==> config.mk <==
export PLATFORM = asap7
export DESIGN_NAME = j_target_encoder
export DESIGN_NICKNAME = d
export VERILOG_FILES = /design/src/rtl/j_target_encoder_pkg.sv /design/src/rtl/j_target_encoder_field_pack.sv /design/src/rtl/j_target_encoder.sv
export SDC_FILE = /design/constraint.sdc
export NUM_CORES = 1
export LEC_CHECK = 0
export ABC_CLOCK_PERIOD_IN_PS = 870
export BUFFER_PORTS_ARGS = -buffer_cell BUFx4_ASAP7_75t_R
export CORE_UTILIZATION = 55
export CORNER = TC
export CTS_BUF_LIST = BUFx8_ASAP7_75t_R BUFx16f_ASAP7_75t_R
export CTS_CLUSTER_DIAMETER = 10
export CTS_CLUSTER_SIZE = 20
export DETAILED_ROUTE_END_ITERATION = 6
export HOLD_SLACK_MARGIN = 2.0
export PLACE_DENSITY = 0.92
export SETUP_SLACK_MARGIN = 5.0
export SYNTH_ARGS = -nofsm -noshare
export SYNTH_HDL_FRONTEND = slang
export SYNTH_SLANG_ARGS = --single-unit
==> constraint.sdc <==
# times in ps, capacitances in fF
create_clock -name clock -period 870 [get_ports clock]
set_clock_uncertainty 15 [all_clocks]
set_input_delay 43.5 -clock clock [delete_from_list [all_inputs] [get_ports clock]]
set_output_delay 43.5 -clock clock [all_outputs]
set_load 5 [all_outputs]
==> src/rtl/j_target_encoder_pkg.sv <==
// Shared types and constants for the J-type target encoder.
// The optional JENC_SATURATE_EN macro is consumed by j_field_pack.
package j_target_encoder_pkg;

  localparam int J_FIELD_W = 26;
  localparam int OPC_W     = 6;

  localparam logic [J_FIELD_W-1:0] J_FIELD_MAX = 26'h1FF_FFFF;
  localparam logic [J_FIELD_W-1:0] J_FIELD_MIN = 26'h200_0000;

  typedef struct packed {
    logic [OPC_W-1:0]     opcode;
    logic [J_FIELD_W-1:0] field;
  } j_word_t;

  typedef struct packed {
    j_word_t word;
    logic    err;
  } j_entry_t;

  typedef enum logic [1:0] {
    OCC_EMPTY = 2'd0,
    OCC_ONE   = 2'd1,
    OCC_FULL  = 2'd2
  } occ_e;

endpackage

==> src/rtl/j_target_encoder_field_pack.sv <==
// Combinational range check and field packing for a 32-bit signed jump target.
// With JENC_SATURATE_EN defined, out-of-range targets clamp to the field extremes.
module j_field_pack
  import j_target_encoder_pkg::*;
(
  input  logic [31:0]          target,
  output logic [J_FIELD_W-1:0] field,
  output logic                 err
);

  logic in_range;

  // A 26-bit signed value sign-extends to 32 bits only if bits 31..25 agree.
  assign in_range = (&target[31:25]) | ~(|target[31:25]);
  assign err      = ~in_range;

`ifdef JENC_SATURATE_EN
  always_comb begin
    // NOTE: every always_comb output gets a default first so no path leaves it unassigned (no latch).
    field = target[J_FIELD_W-1:0];
    if (!in_range) begin
      field = target[31] ? J_FIELD_MIN : J_FIELD_MAX;
    end
  end
`else
  assign field = target[J_FIELD_W-1:0];
`endif

endmodule

==> src/rtl/j_target_encoder.sv <==
// Packs signed jump targets into {opcode, field} words through a 2-entry FIFO,
// with saturating accept/range-error counters. Optional macro: JENC_SATURATE_EN.
module j_target_encoder
  import j_target_encoder_pkg::*;
#(
  parameter int DEPTH = 2,
  parameter int CNT_W = 16
) (
  input  logic             clock,
  input  logic             reset,
  input  logic             in_valid,
  output logic             in_ready,
  input  logic [OPC_W-1:0] in_opcode,
  input  logic [31:0]      in_target,
  output logic             out_valid,
  input  logic             out_ready,
  output logic [31:0]      out_word,
  output logic             out_err,
  output logic [CNT_W-1:0] acc_count,
  output logic [CNT_W-1:0] err_count
);

  occ_e                 occ_q, occ_d;
  logic                 wr_ptr_q, rd_ptr_q;
  logic                 push, pop;
  logic [J_FIELD_W-1:0] pack_field;
  logic                 pack_err;
  j_entry_t             new_entry;
  j_entry_t             head;
  j_entry_t             mem [DEPTH];

  j_field_pack u_pack (
    .target (in_target),
    .field  (pack_field),
    .err    (pack_err)
  );

  assign new_entry = {in_opcode, pack_field, pack_err};

  assign in_ready  = reset && (occ_q != OCC_FULL);
  assign out_valid = (occ_q != OCC_EMPTY);
  assign push      = in_valid && in_ready;
  assign pop       = out_valid && out_ready;

  always_comb begin
    occ_d = occ_q;
    unique case (occ_q)
      OCC_EMPTY: if (push) occ_d = OCC_ONE;
      OCC_ONE: begin
        if (push && !pop)      occ_d = OCC_FULL;
        else if (pop && !push) occ_d = OCC_EMPTY;
      end
      OCC_FULL:  if (pop) occ_d = OCC_ONE;
      default:   occ_d = OCC_EMPTY;
    endcase
  end

  // NOTE: sequential state uses non-blocking assignments so every register samples pre-edge values.
  always_ff @(posedge clock) begin
    if (!reset) begin
      occ_q     <= OCC_EMPTY;
      wr_ptr_q  <= 1'b0;
      rd_ptr_q  <= 1'b0;
      acc_count <= '0;
      err_count <= '0;
    end else begin
      occ_q <= occ_d;
      if (push) wr_ptr_q <= ~wr_ptr_q;
      if (pop)  rd_ptr_q <= ~rd_ptr_q;
      if (push && (acc_count != '1)) acc_count <= acc_count + CNT_W'(1);
      if (push && pack_err && (err_count != '1)) err_count <= err_count + CNT_W'(1);
    end
  end

  // NOTE: storage is deliberately not reset; outputs are masked by out_valid instead.
  always_ff @(posedge clock) begin
    if (push) mem[wr_ptr_q] <= new_entry;
  end

  assign head     = mem[rd_ptr_q];
  assign out_word = out_valid ? head.word : '0;
  assign out_err  = out_valid && head.err;

endmodule

Yosys cells after proc, flatten, opt, wreduce, memory -nomap -nowiden
Memory sizes are Yosys's and may differ from the RTL's. A register that Yosys moved wholly into a read port is not among the register bits.
Cells that the tools add are included.
{"block": "op_classes", "reduce_logical": 16, "eq_ne": 8, "mux": 10, "bitwise": 5, "add_sub_neg": 2}
{"cell": "$add 16x1->16 const B", "n": 2}
{"cell": "$mux 32", "n": 1}
{"cell": "$ne 16x16->1 const B", "n": 2}
{"cell": "$logic_and 1x1->1", "n": 9}
{"cell": "$mux 2", "n": 4}
{"cell": "$reduce_and 7->1", "n": 1}
{"cell": "$reduce_or 7->1", "n": 1}
{"cell": "$ne 2x2->1 const B", "n": 3}
{"cell": "$pmux 2 s3", "n": 1}
{"cell": "$mux 1", "n": 4}
{"cell": "$not 1->1", "n": 4}
{"cell": "$ne 3x3->1 const B", "n": 1}
{"cell": "$reduce_and 3->1", "n": 1}
{"cell": "$eq 2x1->1 const B", "n": 1}
{"cell": "$eq 2x2->1 const B", "n": 1}
{"cell": "$logic_not 1->1", "n": 2}
{"cell": "$logic_not 2->1", "n": 1}
{"cell": "$reduce_bool 2->1", "n": 1}
{"cell": "$or 1x1->1", "n": 1}
{"block": "totals", "memories": 1, "register_bits": 36, "mem_bits_rw": 66, "wordCells": 47, "inputBits": 42}
{"memory": "mem", "words": 2, "word_bits": 33, "rd": 1, "rd_ports_with_merged_regs": 1, "write_ports": 1, "line_no": "j_target_encoder.sv:30", "rtl": "j_entry_t mem [DEPTH];"}

Logic depth before layout (Yosys ltp)
Gate-level depths: netlist of the first run.
{"block": "depth", "depth_word": 8, "depth_mapped": 8, "ltp_nobuf": 5}

Cells and area by module
A second synthesis of the first run with hierarchy kept.
{"block": "hier_totals", "cells_unflattened": 571, "area_unflattened_um2": 71.121}
{"mod": "j_target_encoder", "cells_each": 539, "area_each_um2": 68.584, "instances": 1}
{"mod": "j_field_pack", "cells_each": 32, "area_each_um2": 2.537, "instances": 1}

Least setup slack after synthesis of the first run
No wires, ideal clock.
{"block": "synth_timing", "path_kind": "register -> register", "startpoint": "register occ_q[0]", "endpoint": "register err_count[5]", "period_less_slack_ps": 299.9, "setup_slack_ps": 570.1, "stages_incl_launch_ff": 8, "required_time_ps": 834.7, "arrival_ps": 264.5, "path_cell_list": "DFFHQNx1 -> INVx1 -> OA211x2 -> BUFx3 -> AND3x1 -> BUFx3 -> AO31x2 -> AND3x1"}
{"block": "synth_between", "elab_chain_len": 5}
{"item": "from (decl)", "line_no": "j_target_encoder.sv:23", "rtl": "occ_e occ_q, occ_d;"}
{"item": "from (signal assigned)", "line_no": "j_target_encoder.sv:61", "rtl": "occ_q <= OCC_EMPTY;"}
{"item": "from (signal assigned)", "line_no": "j_target_encoder.sv:67", "rtl": "occ_q <= occ_d;"}
{"item": "$ne 2x2->1", "line_no": "j_target_encoder.sv:40", "rtl": "assign in_ready = reset && (occ_q != OCC_FULL);"}
{"item": "$logic_and 1x1->1", "line_no": "j_target_encoder.sv:40"}
{"item": "$logic_and 1x1->1", "line_no": "j_target_encoder.sv:42", "rtl": "assign push = in_valid && in_ready;"}
{"item": "$logic_and 1x1->1 (2 in a row)", "line_no": "j_target_encoder.sv:71", "rtl": "if (push && pack_err && (err_count != '1)) err_count <= err_count + CNT_W'(1);"}
{"item": "to (signal assigned)", "line_no": "j_target_encoder.sv:71"}
{"item": "to (decl)", "line_no": "j_target_encoder.sv:20", "rtl": "output logic [CNT_W-1:0] err_count"}
Every way passes these cells.
A chain may end at the register's enable or synchronous reset.

Worst setup path in the final report of the first run
{"block": "layout_timing", "startpoint": "register occ_q[0]", "endpoint": "output port out_word[31]"}
{"block": "layout_between", "elab_chain_len": 2}
{"item": "$reduce_bool 2->1", "line_no": "j_target_encoder.sv:41", "rtl": "assign out_valid = (occ_q != OCC_EMPTY);"}
{"item": "$mux 32", "line_no": "j_target_encoder.sv:81", "rtl": "assign out_word = out_valid ? head.word : '0;"}
{"item": "to (decl)", "line_no": "j_target_encoder.sv:17", "rtl": "output logic [31:0] out_word,"}
Every way passes these cells.

==> summary.md, run 1 <==
| Metric | Value |
|---|---|
| H-tree depth | 3 |
| Max-slew headroom | 31.3% |
| Hold Buf Count CTS | 21 |
| Core area | 125 um^2 |
| Vias in the first global route | 4854 |
| Vias per Instance | 6.68 |
| Synth top area share | 42.7% |
| Routed M2 length | 491 um |
| Total power | 382 uW |
| Total gr overflow | 0 |
| Synth Register Bits | 103 |
| Clock root buffer | BUFx8 |
| IR drop worst, VDD | 3.47 mV |
| Routed wire length | 1.31 mm |
| Fraction of registers with async set/reset | 0% |
| Tmin final | 396 ps |
| Antenna-violating nets left | 0 |
| Most frequent cells after synthesis | DFFHQNx1, AO21x1, INVx1 |
| Placed cell areas | 81.2 um^2 |
| Die area | 177 um^2 |
| Total CTS buffers | 9 |
| Max Transition Viols Final | 0 |
| Synth area leader | DFFHQNx1 |
| Ys flop type | DFFHQNx1 |
| Synth Cell Area | 70.4 um^2 |
| Initial Util | 56.4% |
| Per-cell routed wire length | 1.71 um |
| Outcome | complete, no violations |
| Synth unique cells | 30 |
| Critical Path Max Stage Delay | 82 ps |
| Postcts setup bufs | 0 |
| Flop2flop setup slack | 492 ps |
| Startpoint Class | flop |
| CP max-delay cell | OA211x2 |
| Max FO, Critical Path | 36 |
| Die H | 13.3 um |
| DRC viols | 0 |
| # setup viols final | 0 |
| Final Cell Area | 85.8 um^2 |
| Fin crit share | 45.6% |
| Iteration-0 DRC Markers | 180 |
| Crit-path cells | NAND2x1, OA211x2, BUFx4 |
| Leak | 78.5 nW |
| MaxCap Viol Count | 0 |
| Actual slew at the worst max-slew pin | 220 ps |
| Cts repair resizes | 0 |
| Drt pass-1 iters | 4 |
| Final GP Congestion | 0.541 |
| Via count | 5103 |
| Dpl hpwl | 929 um |
| First-pass GRT wire length | 2.16 mm |
| ANT cells | 0 |
| Count leader, synth | DFFHQNx1 |
| Clock Latency Late Sink | 55 ps |
| Row Count | 41 |
| Area contributors post-synth | DFFHQNx1, AO21x1, NOR2x1 |
| Clk pin slew, worst setup/hold paths | 18 ps |
| WP data required | 812 ps |
| Share of layout cells above drive strength 1 | 35.0% |
| Hold WC Path Type | in -> reg |
| Syn. warnings | 1 |
| Nature of the critical path endpoint | primary output |
| Pwr dens | 4450 mW/mm^2 |
| CTS tree | built |
| IO Pins | 109 |
| DR WL M4 | 157 um |
| Largest net degree at the start of global routing | 67 |
| RSZ-0062 raised after global routing | no |
| Buffers on Ports | 108 |
| Area growth syn-to-layout | 21.8% |
| Setup Crit Path Kind | reg -> out |
| Total track usage | 9.16% |
| Clock Tree Buf Depth | 2 |
| Synth Area per Inst | 0.126 um^2 |
| Fin Setup TNS | 0 ps |
| Max Clk Rate | 2520 MHz |
| M3 Wirelength | 608 um |
| Register area share after synthesis | 42.7% |
| WP data arrival | 338 ps |
| Post-Syn Nets | 602 |
| Fin. Hold Viols | 0 |
| Nets | 719 |
| Die width | 13.3 um |
| Post-Synthesis Cells | 560 |
| Clock sink count | 103 |
## layer usage
| metal | part of all wire, % | track usage [%] | up-vias |
|---|---|---|---|
| M3 | 47 | 17.5 | 310 |
| M4 | 12 | 3.58 | 55 |
| M2 | 38 | 20.5 | 2641 |
| M5 | 3.8 | 3.50 | 0 |
| M6 | 0 | 0 | 0 |
| M7 | 0 | 0 | - |
| M1 | - | - | 2097 |
## metrics by stage
step | setup WS [ps] | std cells | hold slack [ps] | utilization [%]
detailed placement | 495 | 717 | 43.3 | 65.0
CTS | 484 | 754 | 2.07 | 68.1
global placement | 502 | 717 | 41.9 | 65.0
global route | 468 | 764 | 3.37 | 68.7
finish | 474 | 764 | 6.30 | 68.7
floorplan | 570 | 560 | 35.7 | -
## report_power, final
group	switching, mW	internal (mW)
sequential	0.0181	0.178
clock	0.0448	0.0480
combinational	0.0420	0.0508
total	0.105	0.277
## critical path, delay by kind of cell, from the launching register on
kind,cells,cell delay [ps]
DFF,1,75
AOI/OAI and AO/OA,1,82
buffers and inverters,1,34
and+or+nand+nor,1,75
## flip-flops by register name, summed over array words and instances, names as in the netlist, named ones only
name	cells
acc_count	16
occ_q	2
err_count	16
wr_ptr_q	1
rd_ptr_q	1
mem	66
## layout by cell type (no fill, tap or decap), types with 3 or more instances in the layout
master,instances
NOR2x1,71
AND2x2,12
XNOR2x2,3
AND3x1,20
INVx1,75
BUFx4,108
BUFx3,3
OR2x2,7
OR4x1,11
OA211x2,41
AOI21x1,5
BUFx8,12
AND4x1,3
AO21x1,75
BUFx2,31
AO31x2,4
NAND2x1,41
DFFHQNx1,102
OR3x1,13
OR5x1,8
OA21x2,9
OAI21x1,11
## area by class of cell
type / count / area, um^2
sequential: 103 / 30.0
clock buffer: 12 / 2.10
fill: 602 / 39.1
timing repair buffer: 142 / 13.5
inverter: 74 / 3.24
tap: 82 / 2.39
multi-input combinational: 347 / 34.2
clock inverter: 4 / 0.233
## cell families (layout without fill, tap and decap cells)
group / Yosys count / after routing / synth area share [%]
simple gates: 193 / 193 / 25.0
compound gates: 149 / 149 / 22.4
buf+inv: 110 / 232 / 8.72
flops: 103 / 103 / 42.7
xor+xnor: 5 / 5 / 1.18
## final timing paths
path                                 endpoint          start  cells after the start
worst max-delay path             out_word[31]       occ_q[0]                      3
worst min-delay path               mem[0][26]  in_target[25]                      2
worst max register to register     mem[0][11]       occ_q[0]                      6
worst min register to register  acc_count[15]  acc_count[15]                      1
(Power assumes the default switching activity.)
==> run 2: changes to the inputs <==
--- a/config.mk
+++ b/config.mk
@@ -5,7 +5,7 @@
 export SDC_FILE = /design/constraint.sdc
 export NUM_CORES = 1
 export LEC_CHECK = 0
-export ABC_CLOCK_PERIOD_IN_PS = 870
+export ABC_CLOCK_PERIOD_IN_PS = 368
 export BUFFER_PORTS_ARGS = -buffer_cell BUFx4_ASAP7_75t_R
 export CORE_UTILIZATION = 55
 export CORNER = TC
==> constraint.sdc (replaced) <==
# times in ps, capacitances in fF
create_clock -name clock -period 368 [get_ports clock]
set_clock_uncertainty 15 [all_clocks]
set_input_delay 18.4 -clock clock [delete_from_list [all_inputs] [get_ports clock]]
set_output_delay 18.4 -clock clock [all_outputs]
set_load 5 [all_outputs]
==> run 2 against run 1 <==
Count of clock-buffer cells in the layout grew 2. Worst hold slack lost 0.21 ps. Critical path depth grew 1. Combinational power grew 140%. First-iteration DRC count shrank 38%. Sequential share of layout area shrank 1.5 points. Via count grew 3.3%. Register-to-register slack lost 450 ps. Power grew 140%. Wire length grew 3.7%. Non-clock buffer count grew 43. Critical path type unchanged. Critical endpoint is now out_word[20]. Highest routed layer unchanged.
==> summary.md, run 2 (same netlist as run 1, synthesis figures left out) <==
| Metric | Value |
|---|---|
| Outcome | complete, no violations |
| Nets | 762 |
| MaxCap Viol Count | 0 |
| Area growth syn-to-layout | 27.3% |
| Largest net degree at the start of global routing | 65 |
| H-tree depth | 3 |
| Vias in the first global route | 5239 |
| Leak | 83.6 nW |
| Area of the multi-input gates | 34.2 um^2 |
| Regs by FF count | mem: 66 flops, acc_count: 16 flops, err_count: 16 flops |
| WP data arrival | 298 ps |
| Worst Min Path Start | out_ready |
| Total power | 930 uW |
| RR Startpoint | occ_q[0] |
| Max FO, Critical Path | 22 |
| Iteration-0 DRC Markers | 111 |
| Most common cell after layout, fill and taps aside | BUFx4 |
| Die H | 13.3 um |
| Register with the most flip-flops | mem |
| Pwr dens | 10400 mW/mm^2 |
| RSZ-0062 raised after global routing | no |
| Register area | 30.0 um^2 |
| Nature of the critical path endpoint | primary output |
| Actual slew at the worst max-slew pin | 155 ps |
| Routed wire length | 1.36 mm |
| Via count | 5272 |
| Max reg flops | 66 |
| Clk pin slew, worst setup/hold paths | 19 ps |
| WP data required | 335 ps |
| Critical Path Max Stage Delay | 104 ps |
| Share of layout cells above drive strength 1 | 39.0% |
| R2R Path End | mem[0][6] |
| Placed cell count | 723 |
| IR drop worst, VDD | 7.97 mV |
| ANT cells | 0 |
| Clock root buffer | BUFx8 |
| Flop2flop setup slack | 38 ps |
| Buffers on Ports | 108 |
| R2r worst-path depth | 6 |
| Final GP Congestion | 0.541 |
| Fin Setup TNS | 0 ps |
| Vias per Instance | 6.53 |
| Fin cells | 807 |
| Drt pass-1 iters | 4 |
| Max Clk Rate | 3020 MHz |
| Fin crit share | 90.0% |
| Die area | 177 um^2 |
| # setup viols final | 0 |
| WP buf/inv | 2 |
| Total track usage | 9.65% |
| Postcts setup bufs | 0 |
| Row Count | 41 |
| Clock Tree Buf Depth | 2 |
| Commonest cells after routing, fill and taps aside | BUFx4, DFFHQNx1, AO21x1 |
| Startpoint Class | flop |
| Hold WC Path Type | in -> reg |
| DRC viols | 0 |
| Total gr overflow | 0 |
| Max-slew headroom | 51.6% |
| Clock Latency Late Sink | 56 ps |
| Crit path max-delay family | flip-flops |
| CP max-delay cell | DFFHQNx2 |
| Per-cell routed wire length | 1.68 um |
| Core area | 125 um^2 |
| Antenna-violating nets left | 0 |
| Cts repair resizes | 0 |
| Max Transition Viols Final | 0 |
| Filler cells | 561 |
| Clock sink count | 103 |
| Crit-path cells | BUFx6f, NAND2x1, OA211x2, BUFx4 |
| First-pass GRT wire length | 2.30 mm |
| Die width | 13.3 um |
| Fin. Hold Viols | 0 |
| Hold depth | 4 |
| CTS tree | built |
| Initial Util | 56.4% |
| Dpl hpwl | 928 um |
| Setup Crit Path Kind | reg -> out |
| IO Pins | 109 |
| Total CTS buffers | 9 |
| Tmin final | 331 ps |
[run 2: cell count changes in the layout (fill, tap and decap cells not counted), sizes merged]
cell and delta:
BUF +45, INV -2
[run 2: timing repair]
action,CTS,global route
endpoints found under the hold margin,84,0
endpoints found under the setup margin,0,0
hold buffers,68,0
[run 2: through the flow]
stage	hold WS, ps	setup slack (ps)	utilization, %	area [um^2]
final	6.10	36.8	71.7	89.6
after global routing	5.82	27.1	71.7	89.6
after CTS	4.85	39.1	71.7	89.6
after detailed placement	36.9	49.2	65.7	82.1
after global placement	36.8	54.4	65.7	82.1
after floorplan	10.6	68.1	-	70.4
[run 2: area by class of cell]
class                      instances  area share (%)
multi-input combinational        347            38.2
clock inverter                     2           0.146
tap                               82            2.67
clock buffer                      14            2.73
timing repair buffer             185            19.1
sequential                       103            33.5
inverter                          74            3.61
[run 2: worst register-to-register path: stages, from the launching register on]
cell,delay [ps]
DFFHQNx1,74
INVx1,26
OA211x2,45
AND2x2,32
BUFx6f,39
NOR2x1,67
AO21x1,27
[run 2: metal layers]
metal	up-vias	track usage [%]	wire, um
M7	-	0	0
M3	317	19.4	650
M4	53	3.16	132
M2	2719	21.3	524
M5	0	3.48	48
M6	0	0	0
M1	2183	-	-
[run 2: how the worst max path moves through the flow]
stage                   from  depth (start not counted)            to  slack [ps]
global placement    occ_q[0]                          5  err_count[6]          54
floorplan           occ_q[0]                          7  err_count[5]          68
CTS                     flop                          4  out_word[12]          39
finish                  flop                          4  out_word[20]          37
global route            flop                          4  out_word[12]          27
detailed placement  occ_q[0]                          5  err_count[6]          49
[run 2: power by group]
group / leakage [nW] / switching (mW) / internal (mW)
Sequential: 23.3 / 0.0446 / 0.422
Clock: 3.47 / 0.106 / 0.130
Combinational: 56.7 / 0.100 / 0.126
Total: 83.6 / 0.251 / 0.678
==> run 3: changes to the inputs <==
--- a/config.mk
+++ b/config.mk
@@ -7,14 +7,14 @@
 export LEC_CHECK = 0
 export ABC_CLOCK_PERIOD_IN_PS = 368
 export BUFFER_PORTS_ARGS = -buffer_cell BUFx4_ASAP7_75t_R
-export CORE_UTILIZATION = 55
+export CORE_UTILIZATION = 56
 export CORNER = TC
 export CTS_BUF_LIST = BUFx8_ASAP7_75t_R BUFx16f_ASAP7_75t_R
 export CTS_CLUSTER_DIAMETER = 10
 export CTS_CLUSTER_SIZE = 20
 export DETAILED_ROUTE_END_ITERATION = 6
 export HOLD_SLACK_MARGIN = 2.0
-export PLACE_DENSITY = 0.92
+export PLACE_DENSITY = 0.82
 export SETUP_SLACK_MARGIN = 5.0
 export SYNTH_ARGS = -nofsm -noshare
 export SYNTH_HDL_FRONTEND = slang
--- a/constraint.sdc
+++ b/constraint.sdc
@@ -3,4 +3,4 @@
 set_clock_uncertainty 15 [all_clocks]
 set_input_delay 18.4 -clock clock [delete_from_list [all_inputs] [get_ports clock]]
 set_output_delay 18.4 -clock clock [all_outputs]
-set_load 5 [all_outputs]
+set_load 2 [all_outputs]
==> run 3 against run 2 <==
Design area down 0.63%. Register-to-register slack better by 8 ps. First-iteration DRC count up 50%. Critical path type unchanged. Largest power group unchanged.
==> summary.md, run 3 (same netlist as run 1, synthesis figures left out) <==
| Metric | Value |
|---|---|
| Max-slew headroom | 59.6% |
| Max FO, Critical Path | 54 |
| Nets | 757 |
| Max reg flops | 66 |
| Actual slew at the worst max-slew pin | 129 ps |
| Filler cells | 633 |
| Most common cell after layout, fill and taps aside | BUFx4 |
| Register with the most flip-flops | mem |
| Die width | 13.2 um |
| Startpoint Class | flop |
| Hold WC Path Type | in -> reg |
| Largest net degree at the start of global routing | 67 |
| Dpl hpwl | 878 um |
| Clock Tree Buf Depth | 2 |
| Hold depth | 4 |
| Iteration-0 DRC Markers | 167 |
| Clock Latency Late Sink | 55 ps |
| Antenna-violating nets left | 0 |
| Cts repair resizes | 0 |
| First-pass GRT wire length | 2.27 mm |
| Die H | 13.2 um |
| RSZ-0062 raised after global routing | no |
| Vias in the first global route | 5204 |
| ANT cells | 0 |
| R2r worst-path depth | 5 |
| Routed M2 length | 526 um |
| IR drop worst, VDD | 8.39 mV |
| Routed wire length | 1.33 mm |
| Die area | 175 um^2 |
| WP data required | 335 ps |
| Placed cell count | 720 |
| Row Count | 41 |
| DR WL M4 | 110 um |
| Buffers on Ports | 108 |
| Setup Crit Path Kind | reg -> out |
| Regs by FF count | mem: 66 flops, acc_count: 16 flops, err_count: 16 flops |
| Final WS setup | 31.6 ps |
| Total track usage | 9.52% |
| M3 Wirelength | 643 um |
| Fin crit share | 91.4% |
| IO Pins | 109 |
| Pwr dens | 10200 mW/mm^2 |
| Initial Util | 56.9% |
| Vias per Instance | 6.53 |
| Fin Setup TNS | 0 ps |
| Area growth syn-to-layout | 26.5% |
| Via count | 5241 |
| CTS tree | built |
| Fin. Hold Viols | 0 |
| # setup viols final | 0 |
| Clock sink count | 103 |
| Leak | 82.3 nW |
| Outcome | complete, no violations |
| Core area | 124 um^2 |
| Commonest cells after routing, fill and taps aside | BUFx4, DFFHQNx1, INVx1 |
| WP data arrival | 303 ps |
| Tmin final | 336 ps |
| Fin cells | 802 |
| Setup WS pre-CTS | 47.1 ps |
| Max Clk Rate | 2970 MHz |
| Total gr overflow | 0 |
| Clk pin slew, worst setup/hold paths | 19 ps |
| MaxCap Viol Count | 0 |
| Max Transition Viols Final | 0 |
| H-tree depth | 3 |
| Nature of the critical path endpoint | primary output |
| Per-cell routed wire length | 1.66 um |
| Share of layout cells above drive strength 1 | 38.3% |
| Drt pass-1 iters | 3 |
| DRC viols | 0 |
| Clock root buffer | BUFx8 |
| Final GP Congestion | 0.536 |
| Total CTS buffers | 9 |
==> run 3: cell type report <==
| type | count | area (um^2) | share of cell area, % |
|---|---|---|---|
| flip-flops and latches | 103 | 30.0 | 33.7 |
| clock buffers | 11 | 2.22 | 2.49 |
| clock inverters | 5 | 0.321 | 0.360 |
| well taps | 82 | 2.39 | 2.69 |
| inverters | 74 | 3.24 | 3.64 |
| repair buffers | 180 | 16.6 | 18.6 |
| multi-input cells | 347 | 34.2 | 38.4 |
==> run 3: worst paths after layout <==
| check | from | endpoint | slack [ps] |
|---|---|---|---|
| setup / recovery | flop | out_word[14] | 32 |
| setup reg to reg | occ_q[0] | err_count[6] | 46 |
| hold / removal | out_ready | flop | 8 |
| hold reg to reg | acc_count[15] | acc_count[15] | 45 |
==> run 3: worst max-delay path: stages (launching register included) <==
cell	delay [ps]
DFFHQNx2	88
BUFx6f	51
NAND2x1	15
OA211x2	41
BUFx4	29
==> run 3: metal layers <==
metal | global-route usage, % | vias to the layer above | part of all wire, %
M1 | - | 2172 | -
M2 | 21.4 | 2735 | 39
M3 | 18.9 | 263 | 48
M4 | 2.87 | 71 | 8.2
M5 | 3.49 | 0 | 4.0
M6 | 0 | 0 | 0
M7 | 0 | - | 0
==> run 3: metrics by stage <==
step	power [mW]	util [%]	hold slack (ps)	instance area [um^2]
3_5_place_dp	0.674	66.0	37.0	81.7
4_1_cts	0.915	72.0	6.02	89.0
3_3_place_gp	0.670	66.0	36.8	81.7
2_1_floorplan	0.626	-	10.6	70.4
6_report	0.912	72.0	8.18	89.0
5_1_grt	0.939	72.0	6.67	89.0
==> run 3: report_power, final <==
group / internal, mW / switching [mW] / leakage (nW) / total [mW]
Sequential: 0.421 / 0.0434 / 23.3 / 0.465
Clock: 0.125 / 0.114 / 3.48 / 0.238
Combinational: 0.125 / 0.0846 / 55.5 / 0.209
Total: 0.670 / 0.241 / 82.3 / 0.912
==> run 3: what timing repair did <==
item,CTS,global route
hold endpoints to repair,67,0
hold buffers,66,0
setup buffers,0,0
